File: src/rtl/cdb_arbiter.sv
// cdb_arbiter: three producer FIFOs (ALU/LSB/ROB) share one registered CDB broadcast.
// Define CDB_ARB_RR_EN for round-robin grant; otherwise fixed priority ROB > ALU > LSB.
module cdb_arbiter #(
    parameter int DATA_W = 32,
    parameter int TAG_W  = 5,
    parameter int QDEPTH = 2
) (
    input  logic              clk,
    input  logic              rst,
    input  logic              rdy,
    input  logic              jump_wrong,
    input  logic              alu_valid,
    input  logic [DATA_W-1:0] alu_value,
    input  logic [TAG_W-1:0]  alu_tag,
    input  logic              lsb_valid,
    input  logic [DATA_W-1:0] lsb_value,
    input  logic [TAG_W-1:0]  lsb_tag,
    input  logic              rob_valid,
    input  logic [DATA_W-1:0] rob_value,
    input  logic [TAG_W-1:0]  rob_tag,
    output logic              alu_ready,
    output logic              lsb_ready,
    output logic              rob_ready,
    output logic              cdb_valid,
    output logic [DATA_W-1:0] cdb_value,
    output logic [TAG_W-1:0]  cdb_tag,
    output logic [1:0]        cdb_src
);
    localparam int EW = DATA_W + TAG_W;
    localparam int PW = $clog2(QDEPTH);
    localparam logic [PW:0] FULL = (PW+1)'(QDEPTH);

    logic [EW-1:0]     mem_q [3][QDEPTH];
    logic [EW-1:0]     mem_d [3][QDEPTH];
    logic [PW-1:0]     head_q [3];
    logic [PW-1:0]     head_d [3];
    logic [PW-1:0]     tail_q [3];
    logic [PW-1:0]     tail_d [3];
    logic [PW:0]       cnt_q [3];
    logic [PW:0]       cnt_d [3];
    logic              cdb_valid_q, cdb_valid_d;
    logic [DATA_W-1:0] cdb_value_q, cdb_value_d;
    logic [TAG_W-1:0]  cdb_tag_q, cdb_tag_d;
    logic [1:0]        cdb_src_q, cdb_src_d;
    logic [EW-1:0]     din [3];
    logic [2:0]        valid, nonempty, ready, push, pop;
    logic [1:0]        gnt;
    logic              en, any;

    assign din[0] = {alu_tag, alu_value};
    assign din[1] = {lsb_tag, lsb_value};
    assign din[2] = {rob_tag, rob_value};
    assign valid  = {rob_valid, lsb_valid, alu_valid};
    assign en     = rdy & ~jump_wrong;

    always_comb begin
        nonempty = '0;
        ready    = '0;
        for (int i = 0; i < 3; i++) begin
            nonempty[i] = cnt_q[i] != '0;
            ready[i]    = rst & en & (cnt_q[i] != FULL);
        end
    end

    assign any  = |nonempty;
    assign push = valid & ready;
    assign pop  = {3{en & any}} & {gnt == 2'd2, gnt == 2'd1, gnt == 2'd0};

    assign alu_ready = ready[0];
    assign lsb_ready = ready[1];
    assign rob_ready = ready[2];

`ifdef CDB_ARB_RR_EN
    // rr_q holds the first source to consider, i.e. one past the last grant
    logic [1:0] rr_q, rr_d, c1, c2;
    assign c1   = rr_q == 2'd2 ? 2'd0 : rr_q + 2'd1;
    assign c2   = c1 == 2'd2 ? 2'd0 : c1 + 2'd1;
    assign gnt  = nonempty[rr_q] ? rr_q : nonempty[c1] ? c1 : c2;
    assign rr_d = jump_wrong ? 2'd0 : (en & any) ? (gnt == 2'd2 ? 2'd0 : gnt + 2'd1) : rr_q;

    always_ff @(posedge clk or negedge rst) begin
        if (!rst)
            rr_q <= 2'd0;
        else
            rr_q <= rr_d;
    end
`else
    assign gnt = nonempty[2] ? 2'd2 : nonempty[0] ? 2'd0 : 2'd1;
`endif

    always_comb begin
        mem_d       = mem_q;
        head_d      = head_q;
        tail_d      = tail_q;
        cnt_d       = cnt_q;
        cdb_valid_d = en & any;
        cdb_value_d = cdb_value_q;
        cdb_tag_d   = cdb_tag_q;
        cdb_src_d   = cdb_src_q;
        for (int i = 0; i < 3; i++) begin
            if (push[i]) begin
                mem_d[i][tail_q[i]] = din[i];
                tail_d[i]           = tail_q[i] + 1'b1;
            end
            if (pop[i])
                head_d[i] = head_q[i] + 1'b1;
            cnt_d[i] = cnt_q[i] + (PW+1)'(push[i]) - (PW+1)'(pop[i]);
        end
        if (en & any) begin
            {cdb_tag_d, cdb_value_d} = mem_q[gnt][head_q[gnt]];
            cdb_src_d                = gnt;
        end
        if (jump_wrong) begin
            for (int i = 0; i < 3; i++) begin
                head_d[i] = '0;
                tail_d[i] = '0;
                cnt_d[i]  = '0;
            end
        end
    end

    always_ff @(posedge clk or negedge rst) begin
        if (!rst) begin
            head_q      <= '{default: '0};
            tail_q      <= '{default: '0};
            cnt_q       <= '{default: '0};
            cdb_valid_q <= 1'b0;
            cdb_value_q <= '0;
            cdb_tag_q   <= '0;
            cdb_src_q   <= 2'd0;
        end else begin
            head_q      <= head_d;
            tail_q      <= tail_d;
            cnt_q       <= cnt_d;
            cdb_valid_q <= cdb_valid_d;
            cdb_value_q <= cdb_value_d;
            cdb_tag_q   <= cdb_tag_d;
            cdb_src_q   <= cdb_src_d;
        end
    end

    // storage needs no reset: counts gate every read
    always_ff @(posedge clk)
        mem_q <= mem_d;

    assign cdb_valid = cdb_valid_q;
    assign cdb_value = cdb_value_q;
    assign cdb_tag   = cdb_tag_q;
    assign cdb_src   = cdb_src_q;
endmodule

File: config.mk
export PLATFORM = asap7
export DESIGN_NAME = cdb_arbiter
export DESIGN_NICKNAME = d
export VERILOG_FILES = /design/src/rtl/cdb_arbiter.sv
export SDC_FILE = /design/constraint.sdc
export NUM_CORES = 1
export LEC_CHECK = 0
export ABC_AREA = 0
export BUFFER_PORTS_ARGS = -buffer_cell BUFx4_ASAP7_75t_R
export CELL_PAD_IN_SITES_DETAIL_PLACEMENT = 1
export CELL_PAD_IN_SITES_GLOBAL_PLACEMENT = 2
export CORE_MARGIN = 1.2
export CORE_UTILIZATION = 25
export CORNER = WC
export DETAILED_ROUTE_END_ITERATION = 8
export PLACE_DENSITY = 0.58
export SLEW_MARGIN = 20
export SYNTH_ARGS = -nofsm -noshare
export SYNTH_HDL_FRONTEND = slang
export SYNTH_SLANG_ARGS = --single-unit
export TNS_END_PERCENT = 5
File: constraint.sdc
# times in ps, capacitances in fF
create_clock -name clk -period 540 [get_ports clk]
set_clock_uncertainty 20 [all_clocks]
set_input_delay 54 -clock clk [delete_from_list [all_inputs] [get_ports clk]]
set_output_delay 54 -clock clk [all_outputs]
set_load 2 [all_outputs]
# ---- Word-level counts from Yosys, hierarchy flattened
# Index checks and enable logic that the tools add are counted.
dict set report word_totals {
  ff_bits 274
  inputBits 118
}
dict set report classes {
  muxes 29
  bitwise_logic 14
  eq_ne 5
  addsub 12
  n_lt_le_gt_ge 8
  n_reduce_logical 14
}
# op n
set op_table {}
lappend op_table {{$bwmux W74} 3}
lappend op_table {{$mux W37} 6}
lappend op_table {{$bmux W74 S2} 1}
lappend op_table {{$mux W74} 2}
lappend op_table {{$demux W37 S1} 3}
lappend op_table {{$reduce_bool A2 Y1} 9}
lappend op_table {{$mux W1} 9}
lappend op_table {{$ge A2 B2 Y1 const B} 4}
lappend op_table {{$not A1 Y2} 4}
lappend op_table {{$add A1 B1 Y1 const B} 6}
lappend op_table {{$add A2 B1 Y2} 3}
lappend op_table {{$and A1 B1 Y1} 6}
lappend op_table {{$and A3 B3 Y3} 2}
lappend op_table {{$lt A2 B1 Y1 const B} 3}
lappend op_table {{$mux W3} 2}
lappend op_table {{$mux W6} 1}
lappend op_table {{$ne A2 B2 Y1 const B} 3}
lappend op_table {{$sub A2 B1 Y2} 3}
lappend op_table {{$ge A3 B3 Y1 const B} 1}
lappend op_table {{$logic_and A1 B1 Y1} 3}
lappend op_table {{$not A2 Y3} 1}
lappend op_table {{$reduce_or A3 Y1} 1}
lappend op_table {{$bmux W1 S2} 1}
lappend op_table {{$eq A2 B1 Y1 const B} 1}
lappend op_table {{4 further kinds} 4}

# ---- Logic depth before layout (Yosys ltp)
# Gate-level depths: netlist of the first run.
dict set report logic_depth {
  depth_word 11
  ltp_mapped 8
  depth_no_buf 5
}

# ---- Least setup slack after synthesis of the first run
# Ideal clock, no wire load.
dict set report synth_path {
  path_type {flip-flop to flip-flop}
  startpoint {reg cnt_q[5] in the netlist's numbering}
  endpoint {reg head_q[1] in the netlist's numbering}
  slack_ps 114.6
  t_required_ps 486.8
  t_arrival_ps 372.2
  path_stages_with_launch 8
  cell_sequence {DFFASRHQNx1 -> BUFx6f -> AND4x2 -> AOI211x1 -> BUFx3 -> NAND2x2 -> XOR2x1 -> AND2x4}
}
dict set report synth_between {
  elab_chain_len 6
}
# element line_no
set synth_rtl {}
lappend synth_rtl {{start, declared} 39} ;# logic [PW:0] cnt_q [3];
lappend synth_rtl {{start signal, assigned} 134} ;# cnt_q <= cnt_d;
lappend synth_rtl {{$reduce_bool A2 Y1 (*)} 60} ;# nonempty[i] = cnt_q[i] != '0;
lappend synth_rtl {{$mux W1} 88} ;# assign gnt = nonempty[2] ? 2'd2 : nonempty[0] ? 2'd0 : 2'd1;
lappend synth_rtl {{$mux W2} 88}
lappend synth_rtl {{$eq A2 B1 Y1} 67} ;# assign pop = {3{en & any}} & {gnt == 2'd2, gnt == 2'd1, gnt == 2'd0};
lappend synth_rtl {{$and A3 B3 Y3 (*)} 67}
lappend synth_rtl {{$reduce_bool A2 Y1 (no line) (*)} n/a}
lappend synth_rtl {{end signal, assigned} 124} ;# head_q <= '{default: '0};
lappend synth_rtl {{end signal, assigned} 132} ;# head_q <= head_d;
lappend synth_rtl {{end, declared} 35} ;# logic [PW-1:0] head_q [3];
# Mark *: on every way between the ends. The rest lies on a longest branch, timed or not.
# A chain may end at the register's enable or synchronous reset.

# ---- Worst setup path in the final report of the first run
dict set report layout_path {
  startpoint {reg cnt_q[4] in the netlist's numbering}
  endpoint {reg mem_q[174] in the netlist's numbering}
}
dict set report layout_between {
  elab_chain_len 3
}
# element line_no
set layout_rtl {}
lappend layout_rtl {{$ne A2 B2 Y1} 61} ;# ready[i] = rst & en & (cnt_q[i] != FULL);
lappend layout_rtl {{$and A1 B1 Y1} 61}
lappend layout_rtl {{$and A3 B3 Y3} 66} ;# assign push = valid & ready;
lappend layout_rtl {{end signal, assigned} 144} ;# mem_q <= mem_d;
lappend layout_rtl {{end, declared} 33} ;# logic [EW-1:0] mem_q [3][QDEPTH];
# Every way passes these cells.

==> run_results.csv, run 1 <==
group,metric,value,unit
worst_hold_path,hold_class,"in -> reg",
yosys,syn_area,190,sq um
grt,grt_pass1_vias,13800,
worst_setup_path,slowest_delay,125,ps
job,drv_cap,0,
pwr,net-switching-power,0.430,mW
timing,fmax,1.92,GHz
pwr,p_comb_share,29.2,%
worst_hold_path,worst_hold_startpoint,"rob_tag[1]",
clock_tree,cts_buffer_depth,3,
clock_tree,root_buffer,"BUFx8",
worst_setup_path,critPathArrivalTime,616,ps
pwr,seq_power_share,45.5,%
pwr,leakage,2720,nW
detailed_routing,drcViolationCount,0,
finish,area_growth,25.4,%
worst_setup_path,path_class,"reg -> reg",
place,dp_hpwl,3.52,mm
finish,drive_gt1_share,34.1,%
detailed_routing,dr_wl_m3,2.56,mm
pwr,power_frac_clock,25.3,%
finish,n_antenna_cell,0,
worst_hold_path,holdPathStages,4,
detailed_routing,vias_per_cell,6.72,
worst_setup_path,crit_fanout,34,
clock_tree,cts.reportedPaths.clkPinSlew,23,ps
yosys,yosys-top-cells-area,"DFFHQNx1 (34%), AO21x1 (15%), NOR2x1 (12%)",
die,start_util,25.3,%
yosys,yosys_warnings,1,
yosys,synth_top_area_share,34.1,%
clock_tree,cts_tree,"built",
timing,rsz0062_at_grt,"no",
pwr,p_int,1.10,mW
detailed_routing,wl_m4,255,microns
yosys,ys_seq_elements,274,
clock_tree,cts_sinks,274,
detailed_routing,m2_length,2.48,mm
worst_setup_path,critPathLaunchType,"register",
clock_tree,htreeDepth,1,
timing,fin_crit,520,ps
yosys,seq_area_frac_synth,44.5,%
worst_setup_path,cp_cell_sequence,"INVx1 -> OA21x2 -> AND3x1 -> BUFx3 -> NOR2x1 -> AO21x1 -> BUFx2",
run_status,status,"finished clean",
clock_tree,cts_post_setup_buffers_inserted,0,
die,num_rows,101,
yosys,yosys.cell_types.count,33,
finish,fin_util,31.7,%
place,gp_congestion,0.528,
detailed_routing,initialDrtViolationCount,175,
timing,relSlewSlack,22.6,%
grt,overflow,0,
die,die-area,896,sq um
worst_setup_path,r2r_cells,7,
die,die_w,29.9,microns
worst_setup_path,rr_startpoint,"cnt_q[4]",
yosys,synth_cells,1359,
timing,finalSetupTns,0,ps
grt,grt.total_usage,7.15,%
detailed_routing,vias,14200,
finish,layout_common_cells,"BUFx2 (338), AO21x1 (331), NOR2x1 (258), DFFHQNx1 (222), BUFx4 (160)",
detailed_routing,route.top_layer_used,"M5",
timing,fin_crit_sh,96.3,%
finish,fin_nets,1963,
timing,setup_viol_count_final,0,
yosys,yosys.area.top_type,"DFFHQNx1",
grt,grt_pass1_wl,8.03,mm
detailed_routing,drt-total-wl,5.44,mm
worst_setup_path,cp_slowest_cell,"DFFASRHQNx1",
worst_setup_path,r2r_slack,20,ps
die,core,750,sq um
yosys,syn_avg_cell_area,0.140,sq um
pwr,p_per_area,6440,nW/um^2
timing,worst_slew_pin_slew,248,ps
timing,hold_viol_final,0,
pwr,ir_worst_vdd,2.22,mV
pwr,swShare,28.1,%
timing,slew_viol_final,0,
finish,final_common_cell,"BUFx2",
worst_setup_path,critPathBufInv,3,
detailed_routing,wire_per_inst,2.58,microns
worst_setup_path,end_kind,"register",
place,io_buffer_count,160,
die,die_h,29.9,microns
worst_hold_path,holdPathEnd,"mem_q[70]",
detailed_routing,ant_nets,0,
worst_setup_path,cp_top_family,"buffers and inverters",
clock_tree,cts-buffers-inserted,19,
die,ioPinCount,161,
grt,grt_start_max_net_pins,77,
detailed_routing,dr.pass1.iters,3,
clock_tree,clk_latency,128,ps
worst_setup_path,r2r-end,"mem_q[174]",
worst_setup_path,cp_data_required_time,636,ps
routing by layer:
layer  up-vias  GRT usage (%)
M4         117           1.31
M1        5495              -
M6           0              0
M5           0           1.34
M7           -              0
M2        8082           17.7
M3         477           14.5
cell families after synthesis:
family | share of synthesized area [%]
other cells | 0.0231
buf+inv | 9.33
compound gates | 26.8
flops | 44.5
xor+xnor | 0.177
simple gates | 19.2
cells in the mapped netlist, drive strengths merged:
master and number:
INV 88, XOR2 1, NOR2 258, OA21 14, AOI21 41, AND4 4, AO211 1, XNOR2 1
AOI221 37, AOI211 38, NAND3 1, OA211 2, OR3 5, TIEHI 1, DFFASRHQN 52, DFFHQN 222
NAND2 8, AO21 332, OAI21 7, OR4 3, BUF 114, AND2 44, AND3 85
metrics by stage:
step                      setup slack, ps  instances  total power, mW  cell area (sq um)  hold slack, ps
after global placement               47.1       1757             1.12                207            49.2
after CTS                            17.7       2088             1.55                236          0.0173
final                                19.9       2110             1.53                238            6.56
after floorplan                       115       1410             1.01                192            5.75
after detailed placement             45.1       1757             1.12                207            49.0
after global routing                 3.48       2110             1.59                238           0.101
worst min-delay path: stages:
cell	delay (ps)
BUFx2	24
BUFx4	37
BUFx2	29
AO21x1	30
flip-flops by register name (all words and copies together), names as in the netlist:
signal	count
cnt_q	6
mem_q	222
head_q	3
cdb_valid	1
cdb_tag	5
cdb_value	32
tail_q	3
cdb_src	2
layout make-up:
cell class | count | area (sq um)
clock buffer | 27 | 6.69
tie | 52 | 2.27
sequential | 274 | 84.4
multi-input combinational | 882 | 87.4
inverter | 88 | 3.92
tap | 253 | 7.38
timing repair buffer | 528 | 44.8
fill | 4199 | 512
clock inverter | 6 | 0.846
worst max path at each step:
stage                          start         end  slack (ps)  depth (start not counted)
after floorplan             cnt_q[5]   head_q[1]         115                          7
after global placement    jump_wrong  mem_q[185]          47                          6
after detailed placement  jump_wrong  mem_q[185]          45                          6
after CTS                   cnt_q[4]  mem_q[214]          18                          7
after global routing        cnt_q[4]  mem_q[193]           3                          7
final                       cnt_q[4]  mem_q[174]          20                          7
power groups by stage:
stage / Combinational, mW / Clock (mW) / Sequential (mW)
5_1_grt: 0.475 / 0.412 / 0.704
6_report: 0.447 / 0.387 / 0.697
3_5_place_dp: 0.412 / 0 / 0.711
2_1_floorplan: 0.306 / 0 / 0.702
3_3_place_gp: 0.411 / 0 / 0.711
4_1_cts: 0.451 / 0.396 / 0.698
repair_timing:
item	in CTS	in global routing
hold buffers	298	20
endpoints found under the setup margin	0	1
hold endpoints to repair	244	29
gates resized for setup	0	1
Power figures use the tool's default switching activity.
==> run 2, diff against run 1 <==
--- a/config.mk
+++ b/config.mk
@@ -10,10 +10,10 @@
 export CELL_PAD_IN_SITES_DETAIL_PLACEMENT = 1
 export CELL_PAD_IN_SITES_GLOBAL_PLACEMENT = 2
 export CORE_MARGIN = 1.2
-export CORE_UTILIZATION = 25
+export CORE_UTILIZATION = 40
 export CORNER = WC
 export DETAILED_ROUTE_END_ITERATION = 8
-export PLACE_DENSITY = 0.58
+export PLACE_DENSITY = 0.84
 export SLEW_MARGIN = 20
 export SYNTH_ARGS = -nofsm -noshare
 export SYNTH_HDL_FRONTEND = slang
==> run 2 against run 1 <==
  * Global-route usage increased by 2.3 points
  * Non-clock buffer count decreased by 84
  * Sequential power about the same
  * Die area decreased by 35%
  * Sequential share of layout area increased by 1.5 points
  * Core utilization increased by 17 points
  * Worst setup slack improved by 13 ps
  * Clock-buffer cell count decreased by 1
  * Hold slack improved by 0.92 ps
  * Via count decreased by 3.3%
  * Critical path type unchanged
  * Critical endpoint is now cdb_value[3]
  * Largest cell class unchanged
==> run_results.csv, run 2 (synthesis gave the netlist of run 1 again) <==
group,metric,value,unit
worst_setup_path,rr_startpoint,"cnt_q[4]",
finish,final_common_cell,"AO21x1",
clock_tree,cts_sinks,274,
grt,grt_pass1_vias,13400,
worst_setup_path,critPathArrivalTime,570,ps
worst_setup_path,r2r-end,"cdb_value[3]",
detailed_routing,initialDrtViolationCount,231,
worst_setup_path,r2r_slack,33,ps
die,ioPinCount,161,
detailed_routing,drcViolationCount,0,
die,die_w,24.2,microns
timing,worst_slew_pin_slew,217,ps
pwr,p_comb_share,28.9,%
pwr,p_int,1.08,mW
timing,finalSetupTns,0,ps
finish,area_growth,20.4,%
worst_setup_path,cp_data_required_time,603,ps
die,num_rows,80,
clock_tree,cts_buffer_depth,3,
pwr,power_frac_clock,24.4,%
grt,grt_start_max_net_pins,77,
clock_tree,cts-buffers-inserted,17,
finish,largest_register_ffs,222,
worst_setup_path,cp_cell_sequence,"AND3x1 -> AO211x2 -> BUFx5 -> AND2x4 -> AO21x1 -> AOI21x1",
place,pre_cts_slack,26.3,ps
pwr,net-switching-power,0.413,mW
grt,overflow,0,
worst_hold_path,holdPathStages,4,
detailed_routing,dr.pass1.iters,4,
finish,fin_util,48.7,%
clock_tree,htreeDepth,1,
worst_setup_path,slowest_delay,136,ps
clock_tree,clk_latency,125,ps
worst_setup_path,path_depth,6,
pwr,swShare,27.7,%
worst_setup_path,cp-endpoint,"cdb_value[3]",
worst_setup_path,cp_top_family,"flip-flops",
grt,grt_pass1_wl,7.21,mm
run_status,status,"finished clean",
detailed_routing,vias,13700,
timing,hold_slack,7.47,ps
detailed_routing,ant_nets,0,
clock_tree,root_buffer,"BUFx8",
finish,n_antenna_cell,0,
timing,setup_viol_count_final,0,
timing,hold_viol_final,0,
pwr,leakage,2630,nW
pwr,ir_worst_vdd,3.61,mV
worst_setup_path,crit_fanout,37,
worst_setup_path,critPathBufInv,1,
detailed_routing,vias_per_cell,7.10,
clock_tree,cts_tree,"built",
worst_setup_path,r2r_cells,6,
timing,fin_crit_sh,93.8,%
worst_hold_path,hold_class,"in -> reg",
detailed_routing,drt-total-wl,4.70,mm
timing,worst_slack,33.2,ps
timing,fmax,1.97,GHz
die,die_h,24.2,microns
finish,max_flop_register,"mem_q",
timing,rsz0062_at_grt,"no",
worst_setup_path,path_class,"reg -> reg",
job,drv_cap,0,
die,start_util,40.4,%
pwr,seq_power_share,46.6,%
finish,layout_common_cells,"AO21x1 (331), NOR2x1 (258), BUFx2 (250), DFFHQNx1 (222), BUFx4 (160)",
place,dp_hpwl,3.12,mm
place,io_buffer_count,160,
worst_setup_path,setup.worst_path.start,"cnt_q[4]",
finish,fin_nets,1877,
grt,grt.total_usage,9.47,%
die,die-area,584,sq um
place,dpl-instance-area,204,sq um
worst_setup_path,cp_slowest_cell,"DFFASRHQNx1",
timing,slew_viol_final,0,
place,gp_congestion,0.557,
worst_setup_path,critPathLaunchType,"register",
finish,drive_gt1_share,30.8,%
pwr,p_per_area,6540,nW/um^2
timing,relSlewSlack,32.2,%
timing,fin_crit,507,ps
clock_tree,cts_resized,0,
detailed_routing,wire_per_inst,2.43,microns
clock_tree,cts.reportedPaths.clkPinSlew,27,ps
die,core,469,sq um
worst_setup_path,end_kind,"register",
finish,final_area,228,sq um
## run 2: cell types whose count changed in the layout (fill, tap and decap cells not counted)
cell | previous run | this run
BUFx3 | 9 | 17
CKINVDCx11 | 1 | 0
BUFx2 | 338 | 250
INVx3 | 3 | 1
BUFx8 | 4 | 3
BUFx16f | 16 | 14
INVx5 | 1 | 0
BUFx10 | 2 | 4
BUFx24 | 0 | 1
INVx1 | 87 | 89
BUFx5 | 7 | 5
BUFx6f | 17 | 14
## run 2: worst min-delay path by stage
stage	endpoint	startpoint	slack [ps]
CTS	mem_q[171]	alu_value[23]	1
finish	mem_q[4]	rob_value[4]	7
global placement	cdb_value[8]	rst	39
global route	mem_q[0]	rob_value[0]	0.09
floorplan	cdb_src[0]	rst	6
detailed placement	cdb_value[7]	rst	39
## run 2: layer usage
layer	track usage, %	routed length [microns]	up-vias
M1	-	-	5322
M2	22.4	1900	7637
M3	19.9	2290	624
M4	2.00	373	115
M5	1.62	130	0
M6	0	0	0
M7	0	0	-
## run 2: through the flow
step	cells	power, mW
floorplan	1410	1.01
global placement	1664	1.12
detailed placement	1666	1.12
CTS	1928	1.50
global route	1930	1.54
finish	1930	1.49
## run 2: worst min-delay path: cells and delay by family
kind | cells | cell delay, ps
buffers and inverters | 3 | 90
AO/OA/AOI/OAI | 1 | 31
## run 2: timing repair
item                                   in CTS  in global routing
endpoints found under the hold margin     286                  0
setup endpoints to repair                   0                  4
setup buffers                               0                  2
hold buffers                              232                  0
## run 2: power by group through the flow
stage | Clock, mW | Combinational, mW | Sequential [mW]
3_5_place_dp | 0 | 0.410 | 0.710
2_1_floorplan | 0 | 0.306 | 0.702
5_1_grt | 0.384 | 0.456 | 0.702
3_3_place_gp | 0 | 0.406 | 0.709
4_1_cts | 0.369 | 0.435 | 0.697
6_report | 0.365 | 0.432 | 0.696
## run 2: final cells by class
class	instances	area, sq um
tie	52	2.27
timing repair buffer	444	38.7
clock buffer	26	6.52
inverter	88	3.92
fill	3059	241
clock inverter	4	0.306
tap	160	4.67
multi-input combinational	882	87.4
sequential	274	84.4
==> run 3, diff against run 2 <==
--- a/config.mk
+++ b/config.mk
@@ -9,11 +9,11 @@
 export BUFFER_PORTS_ARGS = -buffer_cell BUFx4_ASAP7_75t_R
 export CELL_PAD_IN_SITES_DETAIL_PLACEMENT = 1
 export CELL_PAD_IN_SITES_GLOBAL_PLACEMENT = 2
-export CORE_MARGIN = 1.2
-export CORE_UTILIZATION = 40
+export CORE_UTILIZATION = 41
 export CORNER = WC
+export CTS_BUF_LIST = BUFx2_ASAP7_75t_R
 export DETAILED_ROUTE_END_ITERATION = 8
-export PLACE_DENSITY = 0.84
+export PLACE_DENSITY = 0.86
 export SLEW_MARGIN = 20
 export SYNTH_ARGS = -nofsm -noshare
 export SYNTH_HDL_FRONTEND = slang
==> run 3 against run 2 <==
  * Die area is 5.4% lower
  * Register-to-register slack worse by 23 ps
  * Power is 0.36% lower
  * Fmax is 4.3% lower
  * Sequential share of layout area is 3.8 points lower
  * Sequential cell count stayed put
  * Cell count is 22% higher
  * Cell area is 11% higher
  * Clock power is 18% lower
==> run_results.csv, run 3 (synthesis gave the netlist of run 1 again) <==
group,metric,value,unit
detailed_routing,dr_wl_m3,2.86,mm
timing,worst_slew_pin_slew,217,ps
finish,fin_nets,2276,
place,io_buffer_count,160,
grt,grt.total_usage,10.8,%
clock_tree,cts-buffers-inserted,51,
timing,fmax,1.89,GHz
die,ioPinCount,161,
clock_tree,cts_buffer_depth,3,
grt,grt_pass1_wl,7.63,mm
finish,drive_gt1_share,44.3,%
timing,relSlewSlack,32.3,%
grt,grt_pass1_vias,14200,
place,gp_congestion,0.540,
grt,grt_start_max_net_pins,77,
run_status,status,"finished clean",
finish,final_area,254,sq um
place,pre_cts_slack,40.6,ps
detailed_routing,wl_m4,378,microns
detailed_routing,initialDrtViolationCount,214,
clock_tree,root_buffer,"BUFx2",
job,drv_cap,0,
worst_setup_path,cp_data_required_time,671,ps
die,start_util,41.5,%
finish,area_growth,34.1,%
finish,largest_register_ffs,222,
timing,setup_viol_count_final,0,
clock_tree,cts.reportedPaths.clkPinSlew,40,ps
detailed_routing,drt-total-wl,5.48,mm
detailed_routing,ant_nets,0,
detailed_routing,route.top_layer_used,"M5",
die,num_rows,79,
clock_tree,cts_sinks,274,
finish,layout_common_cells,"BUFx2 (703), AO21x1 (331), NOR2x1 (258), DFFHQNx1 (222), BUFx4 (160)",
place,dpl-instance-area,203,sq um
detailed_routing,m2_length,2.08,mm
timing,fin_crit_sh,98.1,%
finish,n_antenna_cell,0,
finish,multi_input_area,87.4,sq um
die,die-area,552,sq um
worst_setup_path,critPathArrivalTime,660,ps
worst_setup_path,path_class,"reg -> reg",
clock_tree,cts_tree,"built",
timing,fin_crit,530,ps
grt,overflow,0,
detailed_routing,wire_per_inst,2.33,microns
worst_setup_path,critPathLaunchType,"register",
detailed_routing,vias_per_cell,6.60,
timing,slew_viol_final,0,
die,die_h,23.5,microns
finish,fillers,3430,
finish,max_flop_register,"mem_q",
die,die_w,23.5,microns
detailed_routing,drcViolationCount,0,
worst_hold_path,hold_class,"in -> reg",
clock_tree,htreeDepth,2,
worst_setup_path,crit_fanout,52,
detailed_routing,dr.pass1.iters,4,
pwr,ir_worst_vdd,2.30,mV
place,dp_hpwl,3.01,mm
pwr,p_per_area,5850,nW/um^2
finish,final_common_cell,"BUFx2",
finish,regArea,84.4,sq um
clock_tree,clk_latency,164,ps
pwr,leakage,2900,nW
die,core,457,sq um
finish,fin_util,55.6,%
timing,hold_viol_final,0,
timing,worst_slack,10.3,ps
detailed_routing,vias,15500,
worst_setup_path,end_kind,"register",
==> run 3: cell count changes in the layout (fill, tap and decap cells not counted), moves of 2 or more <==
cell / before / now
BUFx2: 250 / 703
BUFx16f: 14 / 0
BUFx6f: 14 / 5
BUFx3: 17 / 14
BUFx5: 5 / 8
INVx2: 0 / 3
BUFx10: 4 / 2
INVx1: 89 / 87
==> run 3: cell type report <==
type,count,area share [%]
Multi-Input combinational cell,882,34.4
Sequential cell,274,33.2
Timing Repair Buffer,809,25.6
Clock buffer,86,2.47
Tap cell,158,1.81
Inverter,88,1.54
Tie cell,52,0.894
Clock inverter,4,0.103
==> run 3: layer usage <==
metal | vias to the layer above | global-route usage (%)
M1 | 6145 | -
M2 | 8550 | 24.2
M3 | 686 | 23.0
M4 | 152 | 2.88
M5 | 0 | 2.31
M6 | 0 | 0
M7 | - | 0
==> run 3: path summary, 6_finish.rpt <==
path	start	to	slack, ps	cells after the start
worst max-delay path	cnt_q[2]	mem_q[138]	10	7
worst min-delay path	rob_tag[3]	mem_q[72]	21	6
worst max register to register	cnt_q[2]	mem_q[138]	10	7
worst min register to register	cdb_src[0]	cdb_src[0]	72	1
max in group asynchronous	rst	head_q[0]	398	7
min in group asynchronous	rst	cdb_value[6]	34	7
==> run 3: critical path: stages (launching register included) <==
cell and delay (ps):
DFFASRHQNx1 135, INVx1 36, OA21x2 57, AND3x1 54, BUFx6f 70, NOR2x1 40, AO21x1 42, BUFx2 32
==> run 3: power breakdown <==
group	total, mW	switching [mW]	internal (mW)	leakage (nW)
clock	0.298	0.175	0.123	84.6
combinational	0.495	0.207	0.286	1980
sequential	0.695	0.0622	0.632	838
total	1.49	0.444	1.04	2900
==> run 3: what timing repair did <==
action,CTS,global route
resized for setup,0,5
hold buffers,350,255
endpoints found under the hold margin,289,194
setup buffers,0,5
setup endpoints to repair,0,12
==> run 3: per-stage QoR <==
step,hold WS [ps],total power [mW],setup TNS (ps),cells
after CTS,-94.3,1.45,0,2093
after detailed placement,70.3,1.12,0,1653
after floorplan,5.75,1.01,0,1410
after global routing,-2.54,1.54,-5.69,2353
after global placement,72.6,1.12,0,1651
final,21.5,1.49,0,2353
